==> config.mk <==
export PLATFORM = asap7
export DESIGN_NAME = divider
export DESIGN_NICKNAME = d
export VERILOG_FILES = /design/src/rtl/divider_pkg.sv /design/src/rtl/divider_div_step.sv /design/src/rtl/divider.sv
export SDC_FILE = /design/constraint.sdc
export NUM_CORES = 1
export LEC_CHECK = 0
export BUFFER_PORTS_ARGS = -buffer_cell BUFx2_ASAP7_75t_R
export CAP_MARGIN = 10
export CORE_ASPECT_RATIO = 0.9
export CORE_MARGIN = 1
export CORE_UTILIZATION = 30
export CORNER = WC
export CTS_BUF_LIST = BUFx4_ASAP7_75t_R BUFx8_ASAP7_75t_R
export CTS_CLUSTER_SIZE = 28
export DETAILED_ROUTE_END_ITERATION = 6
export GPL_ROUTABILITY_DRIVEN = 0
export GPL_TIMING_DRIVEN = 0
export SLEW_MARGIN = 0
export SYNTH_ARGS = -nofsm -noshare
export SYNTH_HDL_FRONTEND = slang
export SYNTH_SLANG_ARGS = --single-unit
==> constraint.sdc <==
# times in ps, capacitances in fF
create_clock -name clk -period 1180 [get_ports clk]
set_clock_uncertainty 15 [all_clocks]
set_input_delay 236 -clock clk [delete_from_list [all_inputs] [get_ports clk]]
set_output_delay 236 -clock clk [all_outputs]
set_load 2 [all_outputs]
==> src/rtl/divider_pkg.sv <==
// Shared processor package: multiply/divide constants and the divider state encoding.
package divider_pkg;

    localparam int MUL_WIDTH   = 32;
    localparam int DIV_WIDTH   = 32;
    // Edges from start acceptance to the FIX edge: INIT, WIDTH loop steps, FIX.
    localparam int DIV_LATENCY = DIV_WIDTH + 2;

    typedef logic [2:0] divState_t;

    localparam divState_t IDLE = 3'd0;
    localparam divState_t INIT = 3'd1;
    localparam divState_t LOOP = 3'd2;
    localparam divState_t FIX  = 3'd3;
    localparam divState_t DONE = 3'd4;

endpackage

==> src/rtl/divider_div_step.sv <==
// One restoring-division iteration: shift {R,Q} left, then conditionally subtract |B|.
module div_step
    import divider_pkg::*;
#(
    parameter int WIDTH = DIV_WIDTH
) (
    input  logic [WIDTH-1:0] r_i,
    input  logic [WIDTH-1:0] q_i,
    input  logic [WIDTH-1:0] b_i,
    output logic [WIDTH-1:0] r_o,
    output logic [WIDTH-1:0] q_o
);

    logic [WIDTH:0] shifted;
    logic [WIDTH:0] diff;

    // The shifted remainder can reach 2*|B|-1, so it needs one extra bit for the compare.
    always_comb begin
        shifted = {r_i, q_i[WIDTH-1]};
        diff    = shifted - {1'b0, b_i};
        r_o     = shifted[WIDTH-1:0];
        q_o     = {q_i[WIDTH-2:0], 1'b0};
        if (shifted >= {1'b0, b_i}) begin
            r_o    = diff[WIDTH-1:0];
            q_o[0] = 1'b1;
        end
    end

endmodule

==> src/rtl/divider.sv <==
// Multi-cycle signed restoring divider: quotient truncates toward zero,
// remainder carries the dividend's sign.
module divider
    import divider_pkg::*;
#(
    parameter int WIDTH = DIV_WIDTH
) (
    input  logic             clk,
    input  logic             reset,
    input  logic             div_on,
    input  logic [WIDTH-1:0] A,
    input  logic [WIDTH-1:0] B,
    output logic [WIDTH-1:0] quo,
    output logic [WIDTH-1:0] rem,
    output logic             div_done,
    output logic             div_zero,
    busy
);

    localparam int CNT_W = $clog2(WIDTH) + 1;

    divState_t        state_q,  state_d;
    logic [WIDTH-1:0] remAcc_q, remAcc_d;
    logic [WIDTH-1:0] quoAcc_q, quoAcc_d;
    logic [WIDTH-1:0] magB_q,   magB_d;
    logic             signA_q,  signA_d;
    logic             signQ_q,  signQ_d;
    logic [CNT_W-1:0] cnt_q,    cnt_d;
    logic [WIDTH-1:0] quo_q,    quo_d;
    logic [WIDTH-1:0] rem_q,    rem_d;
    logic             zero_q,   zero_d;

    logic [WIDTH-1:0] stepRem;
    logic [WIDTH-1:0] stepQuo;

    div_step #(.WIDTH(WIDTH)) u_step (
        .r_i (remAcc_q),
        .q_i (quoAcc_q),
        .b_i (magB_q),
        .r_o (stepRem),
        .q_o (stepQuo)
    );

    // The quotient register starts as |A| and is consumed MSB-first while quotient bits fill in from the bottom.
    always_comb begin
        state_d  = state_q;
        remAcc_d = remAcc_q;
        quoAcc_d = quoAcc_q;
        magB_d   = magB_q;
        signA_d  = signA_q;
        signQ_d  = signQ_q;
        cnt_d    = cnt_q;
        quo_d    = quo_q;
        rem_d    = rem_q;
        zero_d   = zero_q;
        case (state_q)
            IDLE: begin
                if (div_on) begin
                    state_d = INIT;
                    zero_d  = 1'b0;
                end
            end
            INIT: begin
                signA_d  = A[WIDTH-1];
                signQ_d  = A[WIDTH-1] ^ B[WIDTH-1];
                quoAcc_d = A[WIDTH-1] ? -A : A;
                magB_d   = B[WIDTH-1] ? -B : B;
                remAcc_d = '0;
                cnt_d    = '0;
                if (B == '0) begin
                    state_d = DONE;
                    zero_d  = 1'b1;
                end else begin
                    state_d = LOOP;
                end
            end
            LOOP: begin
                remAcc_d = stepRem;
                quoAcc_d = stepQuo;
                cnt_d    = cnt_q + CNT_W'(1);
                if (cnt_q == CNT_W'(WIDTH - 1)) begin
                    state_d = FIX;
                end
            end
            FIX: begin
                quo_d   = signQ_q ? -quoAcc_q : quoAcc_q;
                rem_d   = signA_q ? -remAcc_q : remAcc_q;
                state_d = DONE;
            end
            DONE: begin
                state_d = IDLE;
            end
            default: begin
                state_d = IDLE;
            end
        endcase
    end

    always_ff @(posedge clk or posedge reset) begin
        if (reset) begin
            state_q  <= IDLE;
            remAcc_q <= '0;
            quoAcc_q <= '0;
            magB_q   <= '0;
            signA_q  <= 1'b0;
            signQ_q  <= 1'b0;
            cnt_q    <= '0;
            quo_q    <= '0;
            rem_q    <= '0;
            zero_q   <= 1'b0;
        end else begin
            state_q  <= state_d;
            remAcc_q <= remAcc_d;
            quoAcc_q <= quoAcc_d;
            magB_q   <= magB_d;
            signA_q  <= signA_d;
            signQ_q  <= signQ_d;
            cnt_q    <= cnt_d;
            quo_q    <= quo_d;
            rem_q    <= rem_d;
            zero_q   <= zero_d;
        end
    end

    assign quo      = quo_q;
    assign rem      = rem_q;
    assign div_zero = zero_q;
    assign div_done = (state_q == DONE);
    assign busy     = (state_q != IDLE);

endmodule

* Yosys cells after proc, flatten, opt, wreduce, memory -nomap -nowiden
Cells that the tools add are included.
** Storage, ports and cells
- Register bits after elaboration :: 172
- Output and inout bits :: 67
** Cells by class
- Bitwise operators :: 1
- Add/sub/neg operators :: 6
- Order comparisons :: 1
- Eq/ne operators :: 8
- Reductions and logical operators :: 7
- Muxes and demuxes :: 16
** Operators by type and width (count)
- $mux 32 :: 5
- $neg 32->32 :: 4
- $pmux 32 s2 :: 2
- $ge 33x32->1 :: 1
- $logic_not 32->1 :: 1
- $sub 32x32->32 :: 1
- $pmux 3 s4 :: 1
- $pmux 6 s2 :: 1
- $mux 3 :: 3
- $add 6x1->6 const B :: 1
- $eq 3x2->1 const B :: 2
- $eq 6x5->1 const B :: 1
- $ne 2x2->1 const B :: 3
- $reduce_bool 2->1 :: 2
- $eq 3x1->1 const B :: 1
- $eq 3x3->1 const B :: 1
- $logic_not 3->1 :: 1
- $mux 1 :: 3
- $reduce_and 3->1 :: 1
- $reduce_bool 3->1 :: 1
- $pmux 1 s2 :: 1
- $reduce_and 2->1 :: 1
- $xor 1x1->1 :: 1

* Logic depth before layout (Yosys ltp)
Gate-level depths: netlist (run 1).
- Depth after elaboration :: 3
- Gate-level depth with buffers :: 13
- Depth with buffers taken out :: 12

* Hierarchy
From an unflattened synthesis (run 1), not the netlist that was laid out.
** Unflattened totals
- Cell total of the unflattened synthesis :: 1638
- Area, all modules :: 211.366 µm²
** By module, submodules not included
- divider :: times used 1, cells an instance 1163, seq. area each 65.202 µm², area each 161.094 µm²
- div_step :: times used 1, cells an instance 475, seq. area each 0.000 µm², area each 50.272 µm²

* Least setup slack after synthesis (run 1)
OpenSTA, ideal clock, no wires.
- Path type :: input port to flip-flop
- Start :: input B[4]
- End :: register state_q[2]
- Path slack :: 236.0 ps
- Required time :: 1128.5 ps
- Stages on the path :: 10
- Arrival time :: 892.5 ps
- Setup time :: 36.5 ps
- Path through :: OR5x2 > OR4x2 > OR5x2 > OR4x2 > OR2x6 > OR3x2 > OR3x2 > OR4x1 > OR2x2 > NAND2x2
** On the way
- Longest elaborated chain between the ends :: 3
** Ends and longest elaborated chain
- from (decl) :: RTL line divider.sv:12 : input logic [WIDTH-1:0] B,
- $logic_not 32->1 :: RTL line divider.sv:70 : if (B == '0) begin
- $mux 3 :: RTL line divider.sv:70
- $pmux 3 s4 :: RTL line divider.sv:56 : case (state_q)
- to (signal assigned) :: RTL line divider.sv:112 : state_q <= state_d;
- to (decl) :: RTL line divider.sv:22 : divState_t state_q, state_d;
Every way passes these cells.
A chain may end at the register's enable or synchronous reset.

* Final worst setup path (run 1)
Same ends and word-level chain as after synthesis.

==> impl_metrics.json, run 1 <==
{
  "fin_ws_ps": 258,
  "slew_headroom_pct": 59.2,
  "critical_path_required_ps": 1233,
  "num-nets-final": 1826,
  "layout_min_cycle_time_ps": 922,
  "totalPowerFinal_uw": 932,
  "startpoint_type": "input port",
  "area_growth_pct": 15.7,
  "synthesis.instances": 1431,
  "drive_above_1_share_pct": 41.6,
  "clock_path_buffers": 2,
  "grtUsageTotal_pct": 8.08,
  "ys_ff_latch": 172,
  "drc": 0,
  "arrival_ps": 976,
  "hold_viol_final": 0,
  "die_area_sq_um": 745,
  "grt_max_degree": 40,
  "r2r-end": "rem[29]",
  "rows": 88,
  "clk_pin_slew_ps": 31,
  "vias_per_cell": 7.33,
  "pwr-share-seq_pct": 26.5,
  "hold_buffers": 0,
  "rrSetupSlack_ps": 355,
  "drtPass1Iterations": 4,
  "power_switching_uw": 383,
  "p_leak_nw": 2380,
  "pwr-share-clk_pct": 10.8,
  "detail-route-antenna-nets": 0,
  "crit_path_end_kind": "register",
  "place_area_sq_um": 217,
  "yosysTopAreaCell": "DFFASRHQNx1",
  "worstSetupPathType": "input port to register",
  "run_status": "finished clean",
  "cts_setup_buffers": 0,
  "ys_warn_count": 1,
  "maxCapViolCount": 0,
  "cp_max_fo": 8,
  "port_buffers": 132,
  "combinationalPowerShare_pct": 62.6,
  "hold_class": "register to register",
  "hold_path_startpoint": "div_zero",
  "final_area_sq_um": 222,
  "ir_drop_mv": 1.27,
  "dp_hpwl_mm": 3.93,
  "worst_pin_slew_ps": 131,
  "setup_viol": 0,
  "cts.sink_count": 172,
  "synth_cell_types": 43,
  "vias": 14600,
  "grt_pass1_wl_mm": 7.49,
  "slew_viol_final": 0,
  "final_core_util_pct": 35.1,
  "totalWireLength_mm": 5.01,
  "ys_seq_area_share_pct": 34.0,
  "ys_async_sr_fraction_pct": 100,
  "htree_levels": 4,
  "power.density_mw_per_mm2": 4200,
  "synth_area_sq_um": 192,
  "cts_made_buffers": 17,
  "grt_setup_unrepaired": "false",
  "hold_depth": 1,
  "grt_pass1_vias": 13100,
  "diodes": 0,
  "die_w_um": 28.7,
  "core_sq_um": 633,
  "avgSynthCellArea_sq_um": 0.134,
  "clock_latency_ps": 103,
  "netlist_top_cells_area": "DFFASRHQNx1, XNOR2x2, AO21x1",
  "cts_resized": 0,
  "r2r_start": "remAcc_q[0]",
  "gr-total-overflow": 0,
  "fmax_ghz": 1.08,
  "min_period_over_period_pct": 78.2,
  "ys.flop_type": "DFFASRHQNx1",
  "post-place-ws_ps": 151,
  "dr.first_iter.drc_count": 303,
  "hold_end": "div_zero",
  "initial_core_util_pct": 30.3,
  "io-pin-count": 134,
  "power.internal_uw": 546,
  "wl_per_cell_um": 2.51,
  "reg2regPathDepth": 12,
  "switching_share_pct": 41.1,
  "cts_root_buffer": "BUFx8",
  "die_h_um": 26.0,
  "synth_top_area_share_pct": 34.0,
  "cts_tree": "built",
  "setup_tns_ps": 0
}
-- worst max-delay path, stage by stage --
cell and delay [ps]:
BUFx2 29, OR5x2 105, OR4x2 93, OR5x2 101, OR4x2 80, OR2x6 49
OR3x2 74, OR3x2 69, OR4x1 67, OR2x2 48, NAND2x2 17
-- stage by stage --
stage	cells	hold WS [ps]
CTS	1992	72.2
global route	1992	76.4
global placement	1955	68.0
detailed placement	1960	70.8
floorplan	1602	64.3
finish	1992	72.0
-- flip-flops by register name (all words and copies together), names as in the netlist --
signal	flops
cnt_q	6
div_zero	1
magB_q	32
quo	32
quoAcc_q	32
rem	32
remAcc_q	32
signA_q	1
signQ_q	1
state_q	3
-- cell usage in the layout (no fill, tap or decap), types with 18 or more instances in the layout --
master | synthesis | final
NAND2x1 | 75 | 75
OA211x2 | 20 | 20
AO22x1 | 26 | 26
AND3x1 | 67 | 67
XOR2x2 | 57 | 57
BUFx8 | 0 | 19
XNOR2x2 | 113 | 113
MAJx2 | 20 | 20
AO21x1 | 184 | 184
TIEHIx1 | 1 | 172
OAI21x1 | 30 | 30
DFFASRHQNx1 | 172 | 172
NOR2x1 | 18 | 18
OR3x1 | 56 | 56
OR2x2 | 26 | 26
AND4x1 | 19 | 19
OA21x2 | 81 | 81
BUFx2 | 98 | 230
AND2x2 | 127 | 127
OAI22x1 | 29 | 29
INVx1 | 125 | 124
-- synth_stat cells (2+ instances only) --
| cell type | number |
|---|---|
| NAND2x1 | 75 |
| AO22x1 | 26 |
| OR5x2 | 3 |
| XNOR2x2 | 113 |
| XOR2x2 | 57 |
| AND5x1 | 7 |
| OA211x2 | 20 |
| NOR2x1 | 18 |
| AND2x2 | 127 |
| OAI22x1 | 29 |
| DFFASRHQNx1 | 172 |
| AND4x1 | 19 |
| BUFx2 | 98 |
| OAI21x1 | 30 |
| OA21x2 | 81 |
| OA221x2 | 2 |
| OR3x2 | 2 |
| AO21x1 | 184 |
| OR3x1 | 56 |
| AND3x1 | 67 |
| AO31x2 | 3 |
| NOR3x1 | 3 |
| AO32x1 | 14 |
| INVx1 | 125 |
| AOI21x1 | 12 |
| NAND3x1 | 2 |
| OA31x2 | 5 |
| AOI211x1 | 3 |
| AO221x1 | 6 |
| MAJx2 | 20 |
| OR2x2 | 26 |
| OR4x2 | 3 |
| OR4x1 | 13 |
-- metal layers --
metal / routed length [um] / GRT usage, % / up-vias
M1: - / - / 5368
M5: 155 / 2.11 / 0
M3: 2410 / 16.1 / 803
M4: 433 / 2.44 / 134
M7: 0 / 0 / -
M6: 0 / 0 / 0
M2: 2010 / 18.8 / 8293
-- cells by family (layout without fill, tap and decap cells) --
kind of cell	Yosys count	after routing	share of synthesized area, %
AO/OA/AOI/OAI	419	419	23.6
AND/OR/NAND/NOR	424	424	20.1
adder cells (fa/ha/maj)	21	21	1.47
buffers and inverters	224	393	6.63
flip-flops	172	172	34.0
XOR/XNOR	170	170	14.2
other	1	172	0.0228
-- area by class of cell --
type	instances	area, sq um
Fill cell	3164	411
Multi-Input combinational cell	1034	114
Sequential cell	172	65.2
Timing Repair Buffer	137	11.2
Tie cell	172	7.52
Buffer	99	7.26
Tap cell	221	6.44
Inverter	125	5.51
Clock buffer	20	3.43
Clock inverter	12	1.47
-- power by group through the flow --
stage	Clock [mW]	Combinational, mW	Sequential (mW)
floorplan	0	0.482	0.243
global placement	0	0.579	0.251
detailed placement	0	0.585	0.250
CTS	0.102	0.586	0.247
global route	0.107	0.613	0.251
finish	0.101	0.584	0.247
-- worst max path at each step --
stage           from      endpoint  slack, ps  depth (start not counted)
6_report        B[4]    state_q[2]        258                         11
5_1_grt         B[4]    state_q[2]        255                         11
4_1_cts         B[4]    state_q[2]        257                         11
3_5_place_dp    B[4]    state_q[2]        151                         11
3_3_place_gp   reset  remAcc_q[20]       -212                          2
2_1_floorplan  reset      cnt_q[0]        102                          1
Power figures use the tool's default switching activity.
==> inputs of run 2 (changes only) <==
- ABC_AREA: unset -> 1
- clock period: 1180 -> 860 ps (I/O delays scaled with it)
==> run 2 against run 1 <==
Against the previous run:
- sequential share of layout area decreased by 2.7 points
- non-clock buffer count decreased by 26
- power increased by 97%
==> impl_metrics.json, run 2 <==
{
  "run_status": "finished clean",
  "endpoint": "remAcc_q[11]",
  "cts_made_buffers": 17,
  "ys_seq_area_share_pct": 30.5,
  "initial_core_util_pct": 30.3,
  "min_period_over_period_pct": 75.4,
  "area_growth_pct": 14.3,
  "dp_hpwl_mm": 4.45,
  "maxCapViolCount": 0,
  "synth_cell_types": 45,
  "ir_drop_mv": 2.15,
  "hold_depth": 1,
  "cts.sink_count": 172,
  "die_w_um": 30.1,
  "reg2regPathDepth": 13,
  "setup_viol": 0,
  "hold_viol_final": 0,
  "rows": 93,
  "layout_commonest_cell": "INVx1",
  "ys_ff_latch": 172,
  "grtUsageTotal_pct": 7.72,
  "detail-route-antenna-nets": 0,
  "die_h_um": 27.3,
  "vias": 15200,
  "power.density_mw_per_mm2": 7500,
  "clock_latency_ps": 98,
  "hold_ws_ps": 68.1,
  "m3_length_mm": 2.37,
  "ys_warn_count": 1,
  "critical_path_required_ps": 904,
  "worst_pin_slew_ps": 165,
  "layout_min_cycle_time_ps": 649,
  "htree_levels": 4,
  "cts_tree": "built",
  "slew_headroom_pct": 48.4,
  "fill_cells": 3390,
  "yosys.cell_count.top_type": "INVx1",
  "drive_above_1_share_pct": 27.1,
  "vias_per_cell": 6.67,
  "multi_input_area_sq_um": 129,
  "pwr-share-seq_pct": 20.8,
  "port_buffers": 132,
  "avgSynthCellArea_sq_um": 0.125,
  "wl_per_cell_um": 2.29,
  "grt_pass1_wl_mm": 7.85,
  "totalPowerFinal_mw": 1.83,
  "cts_setup_buffers": 0,
  "grt_max_degree": 52,
  "worstSetupPathType": "register to register",
  "r2r-end": "remAcc_q[11]",
  "core_sq_um": 705,
  "gr-total-overflow": 0,
  "final_core_util_pct": 34.6,
  "hold_class": "register to register",
  "hold_buffers": 0,
  "synth_common_cells": "INVx1, NOR2x1, DFFASRHQNx1",
  "slew_viol_final": 0,
  "layout_common_cells": "INVx1, NOR2x1, BUFx2, DFFASRHQNx1, TIEHIx1",
  "dr_wl_m4_um": 430,
  "diodes": 0,
  "cts_resized": 0,
  "startpoint_type": "register",
  "power_switching_uw": 885,
  "rrSetupSlack_ps": 211,
  "setup_tns_ps": 0,
  "cts_root_buffer": "BUFx8",
  "p_leak_nw": 2280,
  "io-pin-count": 134,
  "synth_area_sq_um": 214,
  "drc": 0,
  "pwr-share-clk_pct": 7.7,
  "drtPass1Iterations": 4,
  "ys.flop_type": "DFFASRHQNx1",
  "cp_max_fo": 10,
  "clock_path_buffers": 2,
  "grt_setup_unrepaired": "false",
  "netlist_top_cells_area": "DFFASRHQNx1, XOR2x2, NOR2x1",
  "num-nets-final": 2098,
  "m2_length_mm": 2.30,
  "r2r_start": "quoAcc_q[31]",
  "yosysTopAreaCell": "DFFASRHQNx1",
  "dr.first_iter.drc_count": 224,
  "clk_pin_slew_ps": 28,
  "power.internal_uw": 945,
  "final-seq-area_sq_um": 65.2,
  "setup.worst_path.start": "quoAcc_q[31]",
  "ys_async_sr_fraction_pct": 100,
  "crit_path_end_kind": "register",
  "synthesis.instances": 1705,
  "arrival_ps": 693,
  "die_area_sq_um": 823,
  "switching_share_pct": 48.3,
  "synth_top_area_share_pct": 30.5,
  "grt_pass1_vias": 13900,
  "fmax_ghz": 1.54,
  "totalWireLength_mm": 5.22,
  "combinationalPowerShare_pct": 71.5
}
[run 2: per-stage QoR]
step	setup WS (ps)	cells	cell area, sq um
2_1_floorplan	274	1876	221
3_3_place_gp	91.6	2241	238
3_5_place_dp	191	2244	239
4_1_cts	214	2276	244
5_1_grt	186	2276	244
6_report	211	2276	244
[run 2: final cells by class]
class / instances / share of cell area, %
Multi-Input combinational cell: 1169 / 52.7
Sequential cell: 172 / 26.7
Inverter: 288 / 5.26
Timing Repair Buffer: 135 / 4.43
Tie cell: 172 / 3.08
Buffer: 75 / 2.81
Tap cell: 233 / 2.78
Clock buffer: 18 / 1.26
Clock inverter: 14 / 0.955
[run 2: routing by layer]
layer | track usage, % | part of all wire, % | vias to the layer above
M7 | 0 | 0 | -
M6 | 0 | 0 | 0
M5 | 1.55 | 2.1 | 0
M4 | 2.06 | 8.2 | 106
M3 | 14.5 | 45 | 709
M2 | 19.7 | 44 | 8488
M1 | - | - | 5877
[run 2: power by group through the flow]
stage / Clock, mW / Combinational (mW) / Sequential (mW)
6_report: 0.141 / 1.31 / 0.382
5_1_grt: 0.149 / 1.38 / 0.388
4_1_cts: 0.143 / 1.31 / 0.382
3_5_place_dp: 0 / 1.31 / 0.386
3_3_place_gp: 0 / 1.30 / 0.386
2_1_floorplan: 0 / 1.13 / 0.368
[run 2: worst min-delay path by stage]
stage	from	to	slack, ps
CTS	cnt_q[4]	cnt_q[4]	68
floorplan	div_zero	div_zero	65
global route	div_zero	div_zero	70
finish	div_zero	div_zero	68
global placement	cnt_q[4]	cnt_q[4]	67
detailed placement	cnt_q[4]	cnt_q[4]	69
[run 2: cells by family after synthesis]
kind of cell / share of synthesized area (%)
DFF: 30.5
other: 0.0205
AOI/OAI and AO/OA: 21.6
adders and majority gates: 0.341
buffers and inverters: 9.19
and+or+nand+nor: 25.9
xor gates and xnor gates: 12.5
[run 2: worst max-delay path: stages, from the launching register on]
cell,delay (ps)
DFFASRHQNx1,129
INVx2,37
NOR2x2,29
AOI21x1,35
INVx1,20
AOI21x1,34
AOI21x1,30
OAI21x1,46
NAND2x2,28
AOI21x1,29
NOR2x2,57
BUFx6f,56
AND2x4,35
OAI22x1,23
==> inputs of run 3 (changes only) <==
- clock period: 860 -> 575 ps (I/O delays scaled with it)
==> run 3 against run 2 <==
Against the previous run:
- the flow now finishes with violations (setup timing)
- non-clock buffer count increased by 119
- wire length increased by 3.8%
- global-route usage increased by 0.20 points
- combinational power increased by 64%
- largest power group unchanged
==> impl_metrics.json, run 3 (same netlist as run 2, synthesis figures left out) <==
{
  "vias_per_cell": 6.65,
  "drtPass1Iterations": 4,
  "post-place-ws_ps": -69.5,
  "drc": 0,
  "fmax_ghz": 1.73,
  "io-pin-count": 134,
  "initial_core_util_pct": 30.3,
  "diodes": 0,
  "htree_levels": 4,
  "fill_cells": 3403,
  "min_period_over_period_pct": 101,
  "crit_path_end_kind": "register",
  "die_h_um": 27.3,
  "layout_common_cells": "BUFx2, INVx1, NOR2x1, DFFASRHQNx1, TIEHIx1",
  "final_area_sq_um": 255,
  "detail-route-antenna-nets": 0,
  "num-nets-final": 2217,
  "maxCapViolCount": 0,
  "gr-total-overflow": 0,
  "ir_drop_mv": 3.65,
  "cp_max_fo": 6,
  "layout_commonest_cell": "BUFx2",
  "setup_viol": 3,
  "clock_path_buffers": 2,
  "grt_max_degree": 52,
  "grt_pass1_wl_mm": 8.02,
  "startpoint_type": "register",
  "wl_per_cell_um": 2.26,
  "grt_setup_unrepaired": "true",
  "cts_root_buffer": "BUFx8",
  "arrival_ps": 625,
  "totalPowerFinal_mw": 2.91,
  "setup.worst_path.start": "remAcc_q[23]",
  "grtUsageTotal_pct": 7.92,
  "clock_latency_ps": 98,
  "worstSetupPathType": "register to register",
  "clk_pin_slew_ps": 29,
  "worst_pin_slew_ps": 163,
  "run_status": "complete, but fails checks",
  "dr.first_iter.drc_count": 237,
  "dp_hpwl_mm": 4.45,
  "cts_made_buffers": 17,
  "slew_headroom_pct": 49.0,
  "violations": "setup timing",
  "r2r_start": "remAcc_q[23]",
  "cts.sink_count": 172,
  "critical_path_required_ps": 621,
  "totalWireLength_mm": 5.42,
  "fin_ws_ps": -4.43,
  "vias": 15900,
  "port_buffers": 132,
  "power.density_mw_per_mm2": 11400,
  "rows": 93,
  "hold_viol_final": 0,
  "slew_viol_final": 0,
  "cts_tree": "built",
  "p_leak_nw": 2460,
  "layout_min_cycle_time_ps": 579,
  "hold_buffers": 0,
  "die_area_sq_um": 823,
  "die_w_um": 30.1,
  "area_growth_pct": 19.5,
  "place_area_sq_um": 239,
  "core_sq_um": 705,
  "drive_above_1_share_pct": 32.4,
  "grt_pass1_vias": 14200,
  "hold_class": "input port to asynchronous set/reset pin"
}
[run 3: cell types whose count changed in the layout (fill, tap and decap cells not counted), moves of 6 or more]
cell / before / now
BUFx2: 186 / 289
INVx2: 10 / 23
INVx1: 276 / 262
NAND2x2: 6 / 17
NAND2x1: 132 / 121
BUFx3: 5 / 15
BUFx6f: 6 / 12
[run 3: path summary, 6_finish.rpt]
check / end / depth (start not counted) / slack [ps]
setup / recovery: remAcc_q[12] / 13 / -4
hold / removal: quo[7] / 2 / 22
setup reg to reg: remAcc_q[12] / 13 / -4
hold reg to reg: cnt_q[4] / 1 / 68
max in group asynchronous: magB_q[4] / 3 / 372
min in group clk: magB_q[0] / 2 / 40
[run 3: where the power goes]
part | switching [mW] | leakage [nW] | internal, mW | total (mW)
logic | 1.15 | 1990 | 0.991 | 2.15
registers | 0.113 | 383 | 0.443 | 0.556
clock network | 0.116 | 84.7 | 0.0941 | 0.210
[run 3: area by class of cell]
cell class	instances	area [sq um]	area share [%]
multi-input combinational	1169	130	50.8
tie	172	7.52	2.95
buffer	74	7.09	2.78
clock buffer	18	3.08	1.21
inverter	288	13.1	5.12
timing repair buffer	255	20.4	8.00
sequential	172	65.2	25.5
tap	233	6.79	2.66
clock inverter	14	2.33	0.914
[run 3: routing by layer]
metal	track usage (%)	share of wire, %	routed length [um]	vias to the layer above
M1	-	-	-	6114
M2	20.2	43	2320	8871
M3	14.8	46	2470	829
M4	2.13	9.3	502	103
M5	1.62	2.2	119	2
M6	0	0.13	7	0
M7	0	0	0	-
[run 3: what timing repair did]
item / 4_1_cts / 5_1_grt
pin swaps: 21 / 15
cloned: 0 / 2
setup endpoints to repair: 52 / 43
gates resized for setup: 15 / 33
setup buffers: 58 / 60
[run 3: worst max-delay path: stages, from the launching register on]
cell	delay (ps)
DFFASRHQNx1	127
XOR2x2	75
INVx3	18
NAND2x2	23
NOR2x2	29
INVx1	21
OAI21x1	18
AOI21x1	33
AOI21x1	30
NOR2x2	31
BUFx12f	38
BUFx12f	31
OAI21x1	20
OAI22x1	24
[run 3: through the flow]
stage               TNS [ps]  util (%)  hold WS [ps]  instances
detailed placement     -2577      33.9          68.6       2244
global placement      -21739      33.7          67.3       2241
finish                 -9.42      36.2          21.8       2395
floorplan                  0         -          64.7       1876
global route            -270      36.2          16.6       2395
CTS                    -3.31      35.4          17.3       2334
